### src/rtl/usart_buffered_controller.sv
// USART with 2-flop RX synchroniser, RX FIFO (first-word fall-through), valid/ready host port and runtime loopback echo.
// Optional even parity on TX and RX is compiled in when USART_PARITY_EN is defined.
module usart_buffered_controller #(
  parameter int CLK_FREQ   = 100000000,
  parameter int BAUD_RATE  = 115200,
  parameter int DATA_BIT   = 8,
  parameter int FIFO_DEPTH = 16
) (
  input  logic                          clk,
  input  logic                          reset,
  input  logic                          rx,
  output logic                          tx,
  input  logic                          loopback,
  input  logic [DATA_BIT-1:0]           tx_data,
  input  logic                          tx_valid,
  output logic                          tx_ready,
  output logic [DATA_BIT-1:0]           rx_data,
  output logic                          rx_valid,
  input  logic                          rx_ready,
  output logic [$clog2(FIFO_DEPTH):0]   rx_count,
  output logic                          overrun,
  output logic                          frame_err,
  output logic                          parity_err
);

  localparam int CPB = CLK_FREQ / BAUD_RATE;
  localparam int CW  = $clog2(CPB + 1);
  localparam int BW  = $clog2(DATA_BIT);
  localparam int AW  = $clog2(FIFO_DEPTH);
`ifdef USART_PARITY_EN
  localparam logic PAR_EN = 1'b1;
`else
  localparam logic PAR_EN = 1'b0;
`endif

  typedef enum logic [2:0] {S_IDLE, S_START, S_DATA, S_PAR, S_STOP} state_t;

  state_t              tx_state, tx_state_nx, rx_state, rx_state_nx;
  logic                running;
  logic [CW-1:0]       tx_cnt, rx_cnt;
  logic [BW-1:0]       tx_idx, rx_idx;
  logic [DATA_BIT-1:0] tx_shift, rx_shift, tx_src;
  logic                tx_par, tx_idle, tx_bit_end, tx_load;
  logic                rx_s1, rx_s2, rx_sample, rx_stop_hit, rx_par_bit, rx_par_bad, push_p;
  logic [DATA_BIT-1:0] mem [FIFO_DEPTH];
  logic [AW-1:0]       wr_ptr, rd_ptr;
  logic [AW:0]         count;
  logic                fifo_nempty, fifo_full, fifo_pop, push_ok;

  // running keeps tx_ready low for as long as reset is held
  assign tx_idle     = (tx_state == S_IDLE);
  assign tx_bit_end  = (tx_cnt == CW'(CPB - 1));
  assign tx_ready    = running & tx_idle & ~loopback;
  assign tx_load     = loopback ? (running & tx_idle & fifo_nempty) : (tx_valid & tx_ready);
  assign tx_src      = loopback ? rx_data : tx_data;
  assign fifo_nempty = (count != '0);
  assign fifo_full   = (count == (AW+1)'(FIFO_DEPTH));
  assign fifo_pop    = fifo_nempty & (loopback ? (running & tx_idle) : rx_ready);
  assign push_ok     = push_p & (~fifo_full | fifo_pop);
  assign rx_data     = fifo_nempty ? mem[rd_ptr] : '0;
  assign rx_valid    = fifo_nempty & ~loopback;
  assign rx_count    = count;

  always_comb begin
    tx_state_nx = tx_state;
    case (tx_state)
      S_IDLE:  if (tx_load) tx_state_nx = S_START;
      S_START: if (tx_bit_end) tx_state_nx = S_DATA;
      S_DATA:  if (tx_bit_end && tx_idx == BW'(DATA_BIT - 1)) tx_state_nx = PAR_EN ? S_PAR : S_STOP;
      S_PAR:   if (tx_bit_end) tx_state_nx = S_STOP;
      S_STOP:  if (tx_bit_end) tx_state_nx = S_IDLE;
      default: tx_state_nx = S_IDLE;
    endcase
  end

  always_comb begin
    tx = 1'b1;
    case (tx_state)
      S_START: tx = 1'b0;
      S_DATA:  tx = tx_shift[0];
      S_PAR:   tx = tx_par;
      default: tx = 1'b1;
    endcase
  end

  always_ff @(posedge clk) begin
    if (!reset) begin
      tx_state <= S_IDLE;
      tx_cnt   <= '0;
      tx_idx   <= '0;
      running  <= 1'b0;
    end else begin
      running  <= 1'b1;
      tx_state <= tx_state_nx;
      if (tx_idle || tx_bit_end) tx_cnt <= '0;
      else                       tx_cnt <= tx_cnt + 1'b1;
      if (tx_load)                              tx_idx <= '0;
      else if (tx_state == S_DATA && tx_bit_end) tx_idx <= tx_idx + 1'b1;
    end
  end

  // TX byte and parity are latched at acceptance so the source may change mid-frame
  always_ff @(posedge clk) begin
    if (tx_load) begin
      tx_shift <= tx_src;
      tx_par   <= ^tx_src;
    end else if (tx_state == S_DATA && tx_bit_end) begin
      tx_shift <= tx_shift >> 1;
    end
  end

  // rx_cnt reads k in cycle D+k, so the start mid-sample lands on CPB/2 and later ones every CPB
  assign rx_sample   = (rx_state != S_IDLE) &&
                       ((rx_state == S_START) ? (rx_cnt == CW'(CPB / 2)) : (rx_cnt == CW'(CPB)));
  assign rx_stop_hit = (rx_state == S_STOP) && rx_sample;
  assign rx_par_bad  = PAR_EN & ((^rx_shift) ^ rx_par_bit);

  always_comb begin
    rx_state_nx = rx_state;
    case (rx_state)
      S_IDLE:  if (!rx_s2) rx_state_nx = S_START;
      S_START: if (rx_sample) rx_state_nx = rx_s2 ? S_IDLE : S_DATA;
      S_DATA:  if (rx_sample && rx_idx == BW'(DATA_BIT - 1)) rx_state_nx = PAR_EN ? S_PAR : S_STOP;
      S_PAR:   if (rx_sample) rx_state_nx = S_STOP;
      S_STOP:  if (rx_sample) rx_state_nx = S_IDLE;
      default: rx_state_nx = S_IDLE;
    endcase
  end

  always_ff @(posedge clk) begin
    if (!reset) begin
      rx_s1     <= 1'b1;
      rx_s2     <= 1'b1;
      rx_state  <= S_IDLE;
      rx_cnt    <= '0;
      rx_idx    <= '0;
      push_p    <= 1'b0;
      frame_err <= 1'b0;
    end else begin
      rx_s1    <= rx;
      rx_s2    <= rx_s1;
      rx_state <= rx_state_nx;
      if (rx_state == S_IDLE || rx_sample) rx_cnt <= CW'(1);
      else                                 rx_cnt <= rx_cnt + 1'b1;
      if (rx_state == S_IDLE)                    rx_idx <= '0;
      else if (rx_state == S_DATA && rx_sample)  rx_idx <= rx_idx + 1'b1;
      push_p    <= rx_stop_hit & rx_s2 & ~rx_par_bad;
      frame_err <= rx_stop_hit & ~rx_s2;
    end
  end

  always_ff @(posedge clk) begin
    if (rx_state == S_DATA && rx_sample) rx_shift   <= {rx_s2, rx_shift[DATA_BIT-1:1]};
    if (rx_state == S_PAR && rx_sample)  rx_par_bit <= rx_s2;
  end

`ifdef USART_PARITY_EN
  always_ff @(posedge clk) begin
    if (!reset) parity_err <= 1'b0;
    else        parity_err <= rx_stop_hit & rx_par_bad;
  end
`else
  assign parity_err = 1'b0;
`endif

  // FIFO stage: a push into a full FIFO survives only if the head is popped in the same cycle
  always_ff @(posedge clk) begin
    if (!reset) begin
      wr_ptr  <= '0;
      rd_ptr  <= '0;
      count   <= '0;
      overrun <= 1'b0;
    end else begin
      if (push_ok)  wr_ptr <= wr_ptr + 1'b1;
      if (fifo_pop) rd_ptr <= rd_ptr + 1'b1;
      case ({push_ok, fifo_pop})
        2'b10:   count <= count + 1'b1;
        2'b01:   count <= count - 1'b1;
        default: count <= count;
      endcase
      overrun <= push_p & fifo_full & ~fifo_pop;
    end
  end

  always_ff @(posedge clk) begin
    if (push_ok) mem[wr_ptr] <= rx_shift;
  end

endmodule

### config.mk
export PLATFORM = ihp-sg13g2
export DESIGN_NAME = usart_buffered_controller
export DESIGN_NICKNAME = d
export VERILOG_FILES = /design/src/rtl/usart_buffered_controller.sv
export SDC_FILE = /design/constraint.sdc
export NUM_CORES = 1
export LEC_CHECK = 0
export BUFFER_PORTS_ARGS = -buffer_cell sg13g2_buf_4
export CAP_MARGIN = 20
export CORE_UTILIZATION = 56
export CTS_BUF_LIST = sg13g2_buf_8
export DETAILED_ROUTE_END_ITERATION = 6
export PLACE_DENSITY = 0.82
export RECOVER_POWER = 25
export SETUP_SLACK_MARGIN = 0.2
export SLEW_MARGIN = 15
export SYNTH_ARGS = -nofsm -noshare
export SYNTH_HDL_FRONTEND = slang
export SYNTH_SLANG_ARGS = --single-unit
### constraint.sdc
create_clock -name clk -period 1.6 [get_ports clk]
set_clock_uncertainty 0.15 [all_clocks]
set_input_delay 0.16 -clock clk [delete_from_list [all_inputs] [get_ports clk]]
set_output_delay 0.16 -clock clk [all_outputs]
set_load 0.01 [all_outputs]
# --- Yosys cells after proc, flatten, opt, wreduce, memory -nomap -nowiden ---
# Memory sizes are Yosys's and may differ from the RTL's. A register that Yosys moved wholly into a read port is not among the register bits.
# Cells that the tools add are included.
classes:
  bitwise: 17
  n_addsub: 8
  mux: 28
  eq_ne: 26
  n_reduce_logical: 21
op_table:
  columns: ["cell", "count"]
  rows:
  - ["$mux 8", 4]
  - ["$mux 3", 10]
  - ["$pmux 3 s5", 2]
  - ["$add 10x1->10 const B", 2]
  - ["$eq 10x10->1 const B", 2]
  - ["$ne 2x2->1 const B", 9]
  - ["$eq 3x2->1 const B", 4]
  - ["$eq 3x3->1 const B", 4]
  - ["$and 1x1->1", 11]
  - ["$eq 10x9->1 const B", 1]
  - ["$pmux 5 s2", 1]
  - ["$reduce_and 5->1", 2]
  - ["$add 4x1->4 const B", 2]
  - ["$mux 4", 2]
  - ["$reduce_or 2->1", 4]
  - ["$reduce_xor 8->1", 1]
  - ["$mux 1", 7]
  - ["$add 3x1->3 const B", 2]
  - ["$eq 3x1->1 const B", 2]
  - ["$logic_and 1x1->1", 6]
  - ["$logic_not 3->1", 2]
  - ["$add 5x1->5 const B", 1]
  - ["$eq 5x5->1 const B", 1]
  - ["$not 1->1", 5]
  - ["11 further kinds", 13]
word_totals:
  reg_bits: 68
  memories: 1
  output_inout_bits: 19
  input_bits: 14
  ramBits: 128
  word_cells: 120
mem_list:
  columns: ["memory", "words", "word_bits", "rd", "rd_clocked_by_memory_dff", "write_ports", "line", "text"]
  rows:
  - ["mem", 16, 8, 1, 1, 1, "45", "logic [DATA_BIT-1:0] mem [FIFO_DEPTH];"]

# --- Depth between registers and ports, before layout ---
# Gate-level depths: netlist (run 1).
depth:
  depth_word: 8
  mapped_depth: 11
  depth_no_buf: 8

# --- Worst setup path after synthesis (run 1) ---
# Ideal clock, no wire load.
synth_timing:
  kind: "reg2reg"
  startpoint: "register (tool-made name)"
  endpoint: "register tx_par"
  setup_time_ps: 128
  stages_incl_launch_ff: 9
  n_path_buf: 2
  arrival_time_ps: 1427
  path_slack_ps: -105
  cell_sequence: "dfrbpq_1 buf_1 buf_1 mux4_1 a221oi_1 xnor2_1 xnor2_1 xnor2_1 a21oi_1"
synth_lines:
  columns: ["element", "line", "text"]
  rows:
  - ["to (signal assigned)", "106", "tx_par <= ^tx_src;"]
  - ["to (decl)", "43", "logic tx_par, tx_idle, tx_bit_end, tx_load;"]

==> results of run 1 <==
## metal layers
metal / vias to the layer above / wire, µm / global-route usage [%]
Metal5: - / 0 / 0
Metal4: 0 / 792 / 0.0868
Metal3: 139 / 12900 / 13.8
Metal2: 3068 / 17100 / 22.8
Metal1: 3582 / - / -
## cells in the final DEF, fill, tap and decap left out, types with 7 or more instances in the layout
master	n
sg13g2_mux2_1	206
sg13g2_tiehi	200
sg13g2_dfrbpq_1	189
sg13g2_buf_1	118
sg13g2_buf_8	86
sg13g2_nor2_1	59
sg13g2_xnor2_1	32
sg13g2_inv_1	29
sg13g2_nand2_1	28
sg13g2_o21ai_1	23
sg13g2_buf_4	23
sg13g2_nand2b_1	22
sg13g2_buf_2	17
sg13g2_nor2_2	16
sg13g2_nand3_1	14
sg13g2_mux4_1	12
sg13g2_nor3_2	11
sg13g2_and2_1	11
sg13g2_xor2_1	11
sg13g2_dfrbpq_2	11
sg13g2_nand2_2	10
sg13g2_a21oi_1	9
sg13g2_nor2b_1	7
sg13g2_a21oi_2	7
sg13g2_or2_1	7
sg13g2_nand4_1	7
sg13g2_a221oi_1	7
## what timing repair did
item / CTS / global route
pin swaps: 30 / 46
resized for setup: 47 / 31
endpoints found under the hold margin: 10 / 0
setup endpoints to repair: 177 / 198
hold buffers: 2 / 0
setup buffers: 41 / 23
## state kept, by name (all words and copies together), names as in the netlist, named ones only
| register | cells |
|---|---|
| mem | 128 |
| rx_cnt | 10 |
| tx_cnt | 10 |
| rx_shift | 8 |
| tx_shift | 8 |
| rx_count | 5 |
| rd_ptr | 4 |
| wr_ptr | 4 |
| rx_idx | 3 |
| rx_state | 3 |
| tx_idx | 3 |
| tx_state | 3 |
| frame_err | 1 |
| overrun | 1 |
| push_p | 1 |
| running | 1 |
| rx_s1 | 1 |
| rx_s2 | 1 |
| tx_par | 1 |
## logic make-up (layout without fill, tap and decap cells)
| family | after synthesis | count (layout) | share of synthesized area (%) |
|---|---|---|---|
| AOI/OAI and AO/OA | 54 | 54 | 3.14 |
| xor gates and xnor gates | 43 | 43 | 3.48 |
| buffers and inverters | 93 | 280 | 4.70 |
| DFF | 200 | 200 | 54.7 |
| muxes | 218 | 218 | 23.4 |
| other | 2 | 201 | 0.0810 |
| and+or+nand+nor | 219 | 219 | 10.5 |
## stage by stage
step / instance area [µm²] / hold WS (ns)
after global placement: 20400 / 0.112
final: 22500 / 0.0539
after detailed placement: 20400 / 0.113
after global routing: 22500 / 0.0409
after floorplan: 19800 / 0.0422
after CTS: 22200 / 0.0585
## final cells by class
cell class,count,area [µm²]
clock buffer,49,1160
clock inverter,9,49.0
sequential,200,9820
fill,1216,8590
multi-input combinational,534,7520
tie,201,1460
inverter,21,120
timing repair buffer,201,2340
## worst max-delay path, stage by stage (launching register included)
cell	delay, ns
sg13g2_dfrbpq_2	0.21
sg13g2_buf_8	0.10
sg13g2_buf_1	0.08
sg13g2_nand2_1	0.10
sg13g2_nor2_1	0.08
sg13g2_or4_1	0.22
sg13g2_buf_1	0.08
sg13g2_o21ai_1	0.09
sg13g2_nor2b_2	0.16
sg13g2_buf_8	0.10
## power breakdown
part           internal, mW  total, mW  switching (mW)
Clock                  2.26       3.63            1.37
Sequential             7.06       7.15          0.0880
Combinational          1.03       1.93           0.902
## worst min path at each step
stage	startpoint	end	slack (ns)
after floorplan	reset	running	0.04
after global placement	rx_s1	rx_s2	0.11
after detailed placement	rx_s1	rx_s2	0.11
after CTS	tx_data[0]	tx_shift[0]	0.06
after global routing	tx_valid	tx_par	0.04
final	tx_valid	tx_par	0.05
==> results.txt, run 1 <==
----------------------------------------------------
[Worst hold path]
  Path class of the lowest-slack min-delay path ... input pin to register
  Number of cells traversed by the worst hold path ... 4

[Die]
  Total number of tap cells ... 0
  X dimension of the die ... 214 µm
  Area of the die ... 45700 µm²
  Starting utilization of the core area ... 57.7%
  Number of primary I/O pins ... 33
  Standard-cell rows ... 46
  Die Span Y ... 214 µm
  Core region area ... 31000 µm²

[Timing]
  Max-fanout violation count ... 1
  Clock period minus worst slack ... ~1.8 ns
  Fmax ... about 550 MHz
  Pin slew with the least headroom to its limit ... between 0.2 and 0.3 ns
  Setup total negative slack ... -1.90 ns
  Final hold vios ... 0
  Post-layout worst setup margin ... -0.227 ns
  Post-route fraction of the period consumed by the critical path ... 114%
  Rel. slew slack ... 88.4%
  Setup-failing EPs final ... 52
  RSZ-0062 raised after global routing ... true
  Pins Over Slew Limit ... 0

[Critical path]
  Critical path type ... register to output pin
  Crit path capture ... rx_data[1]
  Terminus of the critical flop-to-flop path ... tx_par
  Flop2flop setup slack ... -0.20 ns
  Crit-path max FO ... 8
  Endpoint required time on the critical path ... around 1.3 ns
  Worst-case reg-to-reg path depth ... 12
  Arrival time of data at the critical path endpoint ... 1.52 ns
  Endpoint class of the critical path ... output pin
  Startpoint types ... register

[Route]
  Total length of routed wires ... around 31000 µm
  Detailed Route Iter0 Violations ... between 200 and 300
  Average vias per placed instance ... between 5 and 6
  Vias after detailed routing ... just under 7000
  First-pass DRT Iterations ... 4
  DRC viols ... 0
  Routed wire length per instance ... 25.3 µm
  Antenna-violating nets left ... 0

[GRT]
  GRT Util Overall ... between 8 and 9%
  First-pass GRT wire length ... 47300 µm
  Via count of the first global-routing pass ... approximately 7100
  Initial antenna violation count ... 0
  Maximum number of pins on one net before global-route repair ... 17
  Leftover overflow at the end of global routing ... 0

[Power]
  Leakage component of the power ... 713 nW
  Total power divided by cell area ... around 570 nW/µm²
  Max VDD drop ... ~5.5 mV
  Overall Power ... about 13 mW

[Layout]
  Fraction of layout instances using a drive strength above 1 ... around 16%
  Area delta synth->final ... 25.3%
  Post-route non-filler standard cell count ... 1215
  Final Net Count ... 1222
  Number of inserted diodes ... 0
  Post-layout util ... between 70% and 80%

[Synth]
  Top cell types by occurrence after synthesis ... 206 x sg13g2_mux2_1, 200 x sg13g2_dfrbpq_1, 73 x sg13g2_nor2_1
  Count of mapped cells out of synthesis ... 829
  Syn avg cell area ... 21.6 µm²
  Largest cells by area after synthesis ... sg13g2_dfrbpq_1 55%, sg13g2_mux2_1 21%, sg13g2_nor2_1 3.0%
  Post-synth design cell area ... 17900 µm²
  Sequential-to-total area share from yosys stat ... 54.7%
  Most used standard cell by instance count after synthesis ... sg13g2_mux2_1
  Post-synth top area share ... ~55%
  Warnings from Yosys ... 1
  Synth area leader ... sg13g2_dfrbpq_1
  Flip-flop and latch count after synthesis ... 200
  Most used DFF post-synth ... sg13g2_dfrbpq_1
  Yosys cell types ... 39

[Clocking]
  Sink count of the clock tree ... 200
  Deepest clock path buffer count ... 3
  Clock tree from TritonCTS ... built
  Number of levels the H-tree was split into ... 5
  Clock buffers created by TritonCTS ... ~50
  Clk slew on worst S/H paths ... approximately 0.03 ns
  Root cell of the clock tree ... sg13g2_buf_8
  Later-pin clock latency in the skew report ... about 0.31 ns

[Status]
  Outcome ... complete, but fails checks
  Failing checks ... max-fanout violations, negative setup slack

[Place]
  Placer Congestion ... about 0.44
  DP HPWL ... 21600 µm
  Post-Place Setup Slack ... -0.229 ns
  Number of buffers inserted by port buffering ... 31
  Dpl cells ... between 1000 and 1500

[Flow run]
  Number of maximum-capacitance constraint violations ... 0

----------------------------------------------------
No activity file was read; power rests on OpenSTA's default activity.
==> run 2: changes to the inputs <==
Settings changed: BUFFER_PORTS_ARGS -buffer_cell sg13g2_buf_4 to -buffer_cell sg13g2_buf_2, CTS_CLUSTER_DIAMETER from default to 200.
==> results.txt, run 2 (synthesis gave the netlist of run 1 again) <==
----------------------------------------------------
[GRT]
  Initial antenna violation count ... 0
  Leftover overflow at the end of global routing ... 0
  GRT Util Overall ... ~8.8%
  Via count of the first global-routing pass ... 7097
  Maximum number of pins on one net before global-route repair ... 17
  First-pass GRT wire length ... between 40000 and 50000 µm

[Die]
  Total number of tap cells ... 0
  Die Span Y ... about 210 µm
  Number of primary I/O pins ... 33
  Core region area ... between 30000 and 40000 µm²
  Standard-cell rows ... 46
  Area of the die ... approximately 46000 µm²
  Starting utilization of the core area ... slightly below 60%
  X dimension of the die ... 214 µm

[Route]
  Total length of routed wires ... approximately 34000 µm
  Antenna-violating nets left ... 0
  Detailed Route Iter0 Violations ... around 350
  Total length of routed Metal3 wires ... approximately 14000 µm
  Top routing layer in use ... Metal4
  Metal4 wire length ... 1700 µm
  Average vias per placed instance ... roughly 5.8
  Routed Metal2 length ... between 15000 and 20000 µm
  Routed wire length per instance ... 27.1 µm
  First-pass DRT Iterations ... 5
  DRC viols ... 0
  Vias after detailed routing ... around 7300

[Layout]
  Area delta synth->final ... 27.3%
  Post-route non-filler standard cell count ... 1248
  Commonest non-fill, non-tap cells in the layout ... 206 x sg13g2_mux2_1, 200 x sg13g2_tiehi, 187 x sg13g2_dfrbpq_1, 143 x sg13g2_buf_1, 83 x sg13g2_buf_8
  Number of inserted diodes ... 0
  Largest register by flop count ... mem
  Flip-flop count of the largest register after layout ... around 130
  Most common library cell in the layout ignoring fill and taps ... sg13g2_mux2_1
  Largest registers ... mem x128, rx_cnt x10, tx_cnt x10
  Final Net Count ... about 1300
  Final design area excluding fillers ... 22800 µm²
  Fraction of layout instances using a drive strength above 1 ... a little under a fifth
  Filler Cells Inserted ... approximately 1200

[Power]
  Proportion of power drawn by the clock network ... between 20% and 30%
  Internal power ... 10.6 mW
  Max VDD drop ... about 5.1 mV
  Leakage component of the power ... 703 nW
  Relative contribution of sequential cells to total power ... 54.6%
  Switching part of the total ... 19.2%
  Comb power frac ... roughly 17%
  Total power divided by cell area ... approximately 570 nW/µm²
  Psw ... roughly 2.5 mW

[Clocking]
  Number of levels the H-tree was split into ... 5
  Root cell of the clock tree ... sg13g2_buf_8
  Clock tree from TritonCTS ... built
  Sink count of the clock tree ... 200
  Later-pin clock latency in the skew report ... 0.31 ns
  Deepest clock path buffer count ... 3
  Clock buffers created by TritonCTS ... 49
  Clk slew on worst S/H paths ... ~0.030 ns

[Critical path]
  Endpoint class of the critical path ... register
  Terminus of the critical flop-to-flop path ... tx_par
  Startpoint types ... register
  Endpoint required time on the critical path ... about 1.6 ns
  Arrival time of data at the critical path endpoint ... 1.90 ns
  Worst-case reg-to-reg path depth ... 11
  Crit-path max FO ... 5
  Flop2flop setup slack ... -0.27 ns
  Critical path type ... register to register
  Crit path capture ... tx_par

[Timing]
  Post-route fraction of the period consumed by the critical path ... 117%
  Setup-failing EPs final ... about 170
  Pins Over Slew Limit ... 0
  Rel. slew slack ... about 90%
  Pin slew with the least headroom to its limit ... ~0.25 ns
  Fmax ... about 530 MHz
  Post-layout worst setup margin ... -0.273 ns
  Final hold vios ... 0
  Max-fanout violation count ... 1
  Clock period minus worst slack ... 1.87 ns
  RSZ-0062 raised after global routing ... true

[Worst hold path]
  Path class of the lowest-slack min-delay path ... input pin to register

[Place]
  Placement-stage cell area ... 20400 µm²
  Dpl cells ... approximately 1100
  Placer Congestion ... approximately 0.44
  Number of buffers inserted by port buffering ... 31
  DP HPWL ... between 20000 and 25000 µm
  Post-Place Setup Slack ... -0.175 ns

[Flow run]
  Number of maximum-capacitance constraint violations ... 0

[Status]
  Outcome ... complete, but fails checks
  Failing checks ... max-fanout violations, negative setup slack

----------------------------------------------------
==> run 2: changes by cell type in the layout (fill, tap and decap cells not counted), sizes merged <==
cell         delta
buf            +35
dlygate4sd2     -2
==> run 2: metal layers <==
layer | track usage [%] | vias up
Metal1 | - | 3645
Metal2 | 22.2 | 3363
Metal3 | 13.8 | 245
Metal4 | 0.0386 | 0
Metal5 | 0 | -
==> run 2: cell type report <==
type / count / area, µm² / area share (%)
clock buffer: 49 / 1160 / 5.07
clock inverter: 9 / 49.0 / 0.215
inverter: 21 / 116 / 0.509
multi-input combinational: 534 / 7580 / 33.2
sequential: 200 / 9820 / 43.0
tie: 201 / 1460 / 6.39
timing repair buffer: 234 / 2640 / 11.6
==> run 2: how the worst min path moves through the flow <==
stage,start,to,slack (ns),cells after the start
after floorplan,reset,running,0.04,0
after global placement,tx_cnt[0],tx_cnt[0],0.11,1
after detailed placement,rx_s1,rx_s2,0.11,1
after CTS,tx_data[6],tx_shift[6],0.04,4
after global routing,tx_data[4],tx_shift[4],0.07,4
final,tx_data[4],tx_shift[4],0.07,4
==> run 2: through the flow <==
step           utilization, %  power [mW]  setup TNS (ns)  hold WS [ns]
6_report                 73.5        13.1           -9.01        0.0684
3_5_place_dp             65.6        8.77          -0.176         0.115
2_1_floorplan               -        8.44          -0.431        0.0422
4_1_cts                  71.4        12.7           -1.91        0.0400
3_3_place_gp             65.6        8.72          -0.157         0.114
5_1_grt                  73.5        13.5          -23.33        0.0696
==> run 2: what timing repair did <==
action,CTS,global route
setup buffers,36,54
endpoints found under the hold margin,9,0
hold buffers,2,0
pin swaps,23,37
endpoints found under the setup margin,175,197
resized for setup,46,50
==> run 2: worst max-delay path, stage by stage (launching register included) <==
cell,delay [ns]
sg13g2_dfrbpq_2,0.20
sg13g2_buf_8,0.10
sg13g2_buf_1,0.09
sg13g2_buf_8,0.08
sg13g2_mux2_1,0.15
sg13g2_mux4_1,0.23
sg13g2_and2_1,0.09
sg13g2_a221oi_1,0.17
sg13g2_xor2_1,0.19
sg13g2_xnor2_1,0.12
sg13g2_xnor2_1,0.11
sg13g2_a21oi_1,0.07
==> run 2: power by group through the flow <==
stage	sequential (mW)	clock [mW]	combinational (mW)
final	7.16	3.69	2.26
after global routing	7.17	3.90	2.38
after floorplan	7.20	0	1.24
after global placement	7.19	0	1.53
after detailed placement	7.21	0	1.56
after CTS	7.15	3.67	1.91
==> run 3: changes to the inputs <==
Settings changed: PLACE_DENSITY 0.82 to 0.79.
==> results.txt, run 3 (synthesis gave the netlist of run 1 again) <==
----------------------------------------------------
[Place]
  Dpl cells ... approximately 1100
  Number of buffers inserted by port buffering ... 31
  Placer Congestion ... 0.439
  DP HPWL ... slightly above 20000 µm
  Post-Place Setup Slack ... -0.250 ns

[Clocking]
  Number of levels the H-tree was split into ... 5
  Deepest clock path buffer count ... 3
  Root cell of the clock tree ... sg13g2_buf_8
  Clock tree from TritonCTS ... built
  Clock buffers created by TritonCTS ... 49
  Sink count of the clock tree ... 200
  Clk slew on worst S/H paths ... 0.03 ns
  Later-pin clock latency in the skew report ... between 0.3 and 0.4 ns

[Power]
  Leakage component of the power ... approximately 700 nW
  Max VDD drop ... roughly 9 mV
  Total power divided by cell area ... around 570 nW/µm²
  Overall Power ... ~13 mW

[Timing]
  Post-layout worst setup margin ... -0.300 ns
  Pin slew with the least headroom to its limit ... ~0.22 ns
  Setup total negative slack ... -4.91 ns
  Final hold vios ... 0
  Post-route fraction of the period consumed by the critical path ... 119%
  Post-route worst hold slack ... about 0.064 ns
  Setup-failing EPs final ... 86
  Fmax ... 526 MHz
  Clock period minus worst slack ... between 1.5 and 2 ns
  Max-fanout violation count ... 1
  RSZ-0062 raised after global routing ... true
  Rel. slew slack ... between 90% and 100%
  Pins Over Slew Limit ... 0

[Die]
  Number of primary I/O pins ... 33
  Area of the die ... ~46000 µm²
  Standard-cell rows ... 46
  Total number of tap cells ... 0
  X dimension of the die ... about 210 µm
  Core region area ... 31000 µm²
  Die Span Y ... ~210 µm
  Starting utilization of the core area ... 57.7%

[Layout]
  Filler Cells Inserted ... approximately 1200
  Fraction of layout instances using a drive strength above 1 ... between 10% and 20%
  Post-route non-filler standard cell count ... roughly 1300
  Total area of multi-input combinational cells ... roughly 7500 µm²
  Most common library cell in the layout ignoring fill and taps ... sg13g2_mux2_1
  Flip-flop count of the largest register after layout ... about 130
  Commonest non-fill, non-tap cells in the layout ... 206 x sg13g2_mux2_1, 200 x sg13g2_tiehi, 188 x sg13g2_dfrbpq_1, 143 x sg13g2_buf_1, 86 x sg13g2_buf_8
  Register area ... ~10000 µm²
  Largest register by flop count ... mem
  Area delta synth->final ... 27.4%
  Number of inserted diodes ... 0
  Largest registers ... mem x128, rx_cnt x10, tx_cnt x10
  Final Net Count ... between 1000 and 1500

[GRT]
  Initial antenna violation count ... 0
  Via count of the first global-routing pass ... approximately 7100
  Maximum number of pins on one net before global-route repair ... 17
  Leftover overflow at the end of global routing ... 0
  First-pass GRT wire length ... ~47000 µm
  GRT Util Overall ... under 10%

[Worst hold path]
  Path class of the lowest-slack min-delay path ... input pin to register

[Route]
  Routed wire length per instance ... 25.7 µm
  Detailed Route Iter0 Violations ... approximately 280
  Vias after detailed routing ... ~7100
  Average vias per placed instance ... 5.64
  Antenna-violating nets left ... 0
  First-pass DRT Iterations ... 4
  DRC viols ... 0
  Total length of routed wires ... about 32000 µm

[Critical path]
  Arrival time of data at the critical path endpoint ... roughly 1.6 ns
  Endpoint class of the critical path ... output pin
  Startpoint types ... register
  Endpoint required time on the critical path ... 1.29 ns
  Crit-path max FO ... 7
  Critical path type ... register to output pin

[Status]
  Failing checks ... max-fanout violations, negative setup slack
  Outcome ... complete, but fails checks

[Flow run]
  Number of maximum-capacitance constraint violations ... 0

----------------------------------------------------
[run 3: worst max-delay path, cell delays in order (launching register included)]
cell and delay [ns]:
sg13g2_dfrbpq_2 0.20, sg13g2_buf_8 0.10, sg13g2_buf_16 0.08, sg13g2_buf_1 0.08, sg13g2_mux2_1 0.13, sg13g2_nor2b_1 0.03
sg13g2_or4_1 0.23, sg13g2_buf_1 0.08, sg13g2_o21ai_1 0.10, sg13g2_nor2b_2 0.14, sg13g2_buf_2 0.10
[run 3: timing repair]
item / in CTS / in global routing
endpoints found under the setup margin: 186 / 199
hold buffers: 2 / 0
setup buffers: 52 / 48
endpoints found under the hold margin: 7 / 0
gates resized for setup: 43 / 49
pin swaps: 37 / 56
[run 3: power by group]
| part | switching (mW) | internal, mW | total, mW |
|---|---|---|---|
| combinational | 0.996 | 1.29 | 2.28 |
| sequential | 0.0942 | 7.06 | 7.15 |
| clock | 1.42 | 2.26 | 3.68 |
[run 3: metrics by stage]
| step | cell area (µm²) | util [%] |
|---|---|---|
| finish | 22800 | 73.5 |
| global route | 22800 | 73.5 |
| CTS | 22200 | 71.5 |
| detailed placement | 20200 | 65.1 |
| global placement | 20200 | 65.1 |
| floorplan | 19800 | - |
[run 3: cell type report]
cell class                 count  area share [%]
sequential                   200            43.0
clock inverter                 8           0.191
inverter                      21           0.501
timing repair buffer         242            11.9
multi-input combinational    534            33.0
clock buffer                  49            5.06
tie                          201            6.39
[run 3: layer usage]
metal	global-route usage [%]	wire length (µm)	up-vias
Metal4	0	1330	0
Metal3	13.9	13300	188
Metal1	-	-	3663
Metal5	0	0	-
Metal2	22.4	17700	3222
[run 3: worst paths after layout]
kind	start	to	slack, ns	cells past startpoint
worst max-delay path	register	rx_data[1]	-0.30	10
worst min-delay path	tx_data[4]	tx_shift[4]	0.06	4
worst max register to register	register	tx_par	-0.29	12
worst min register to register	rx_s1	rx_s2	0.12	1
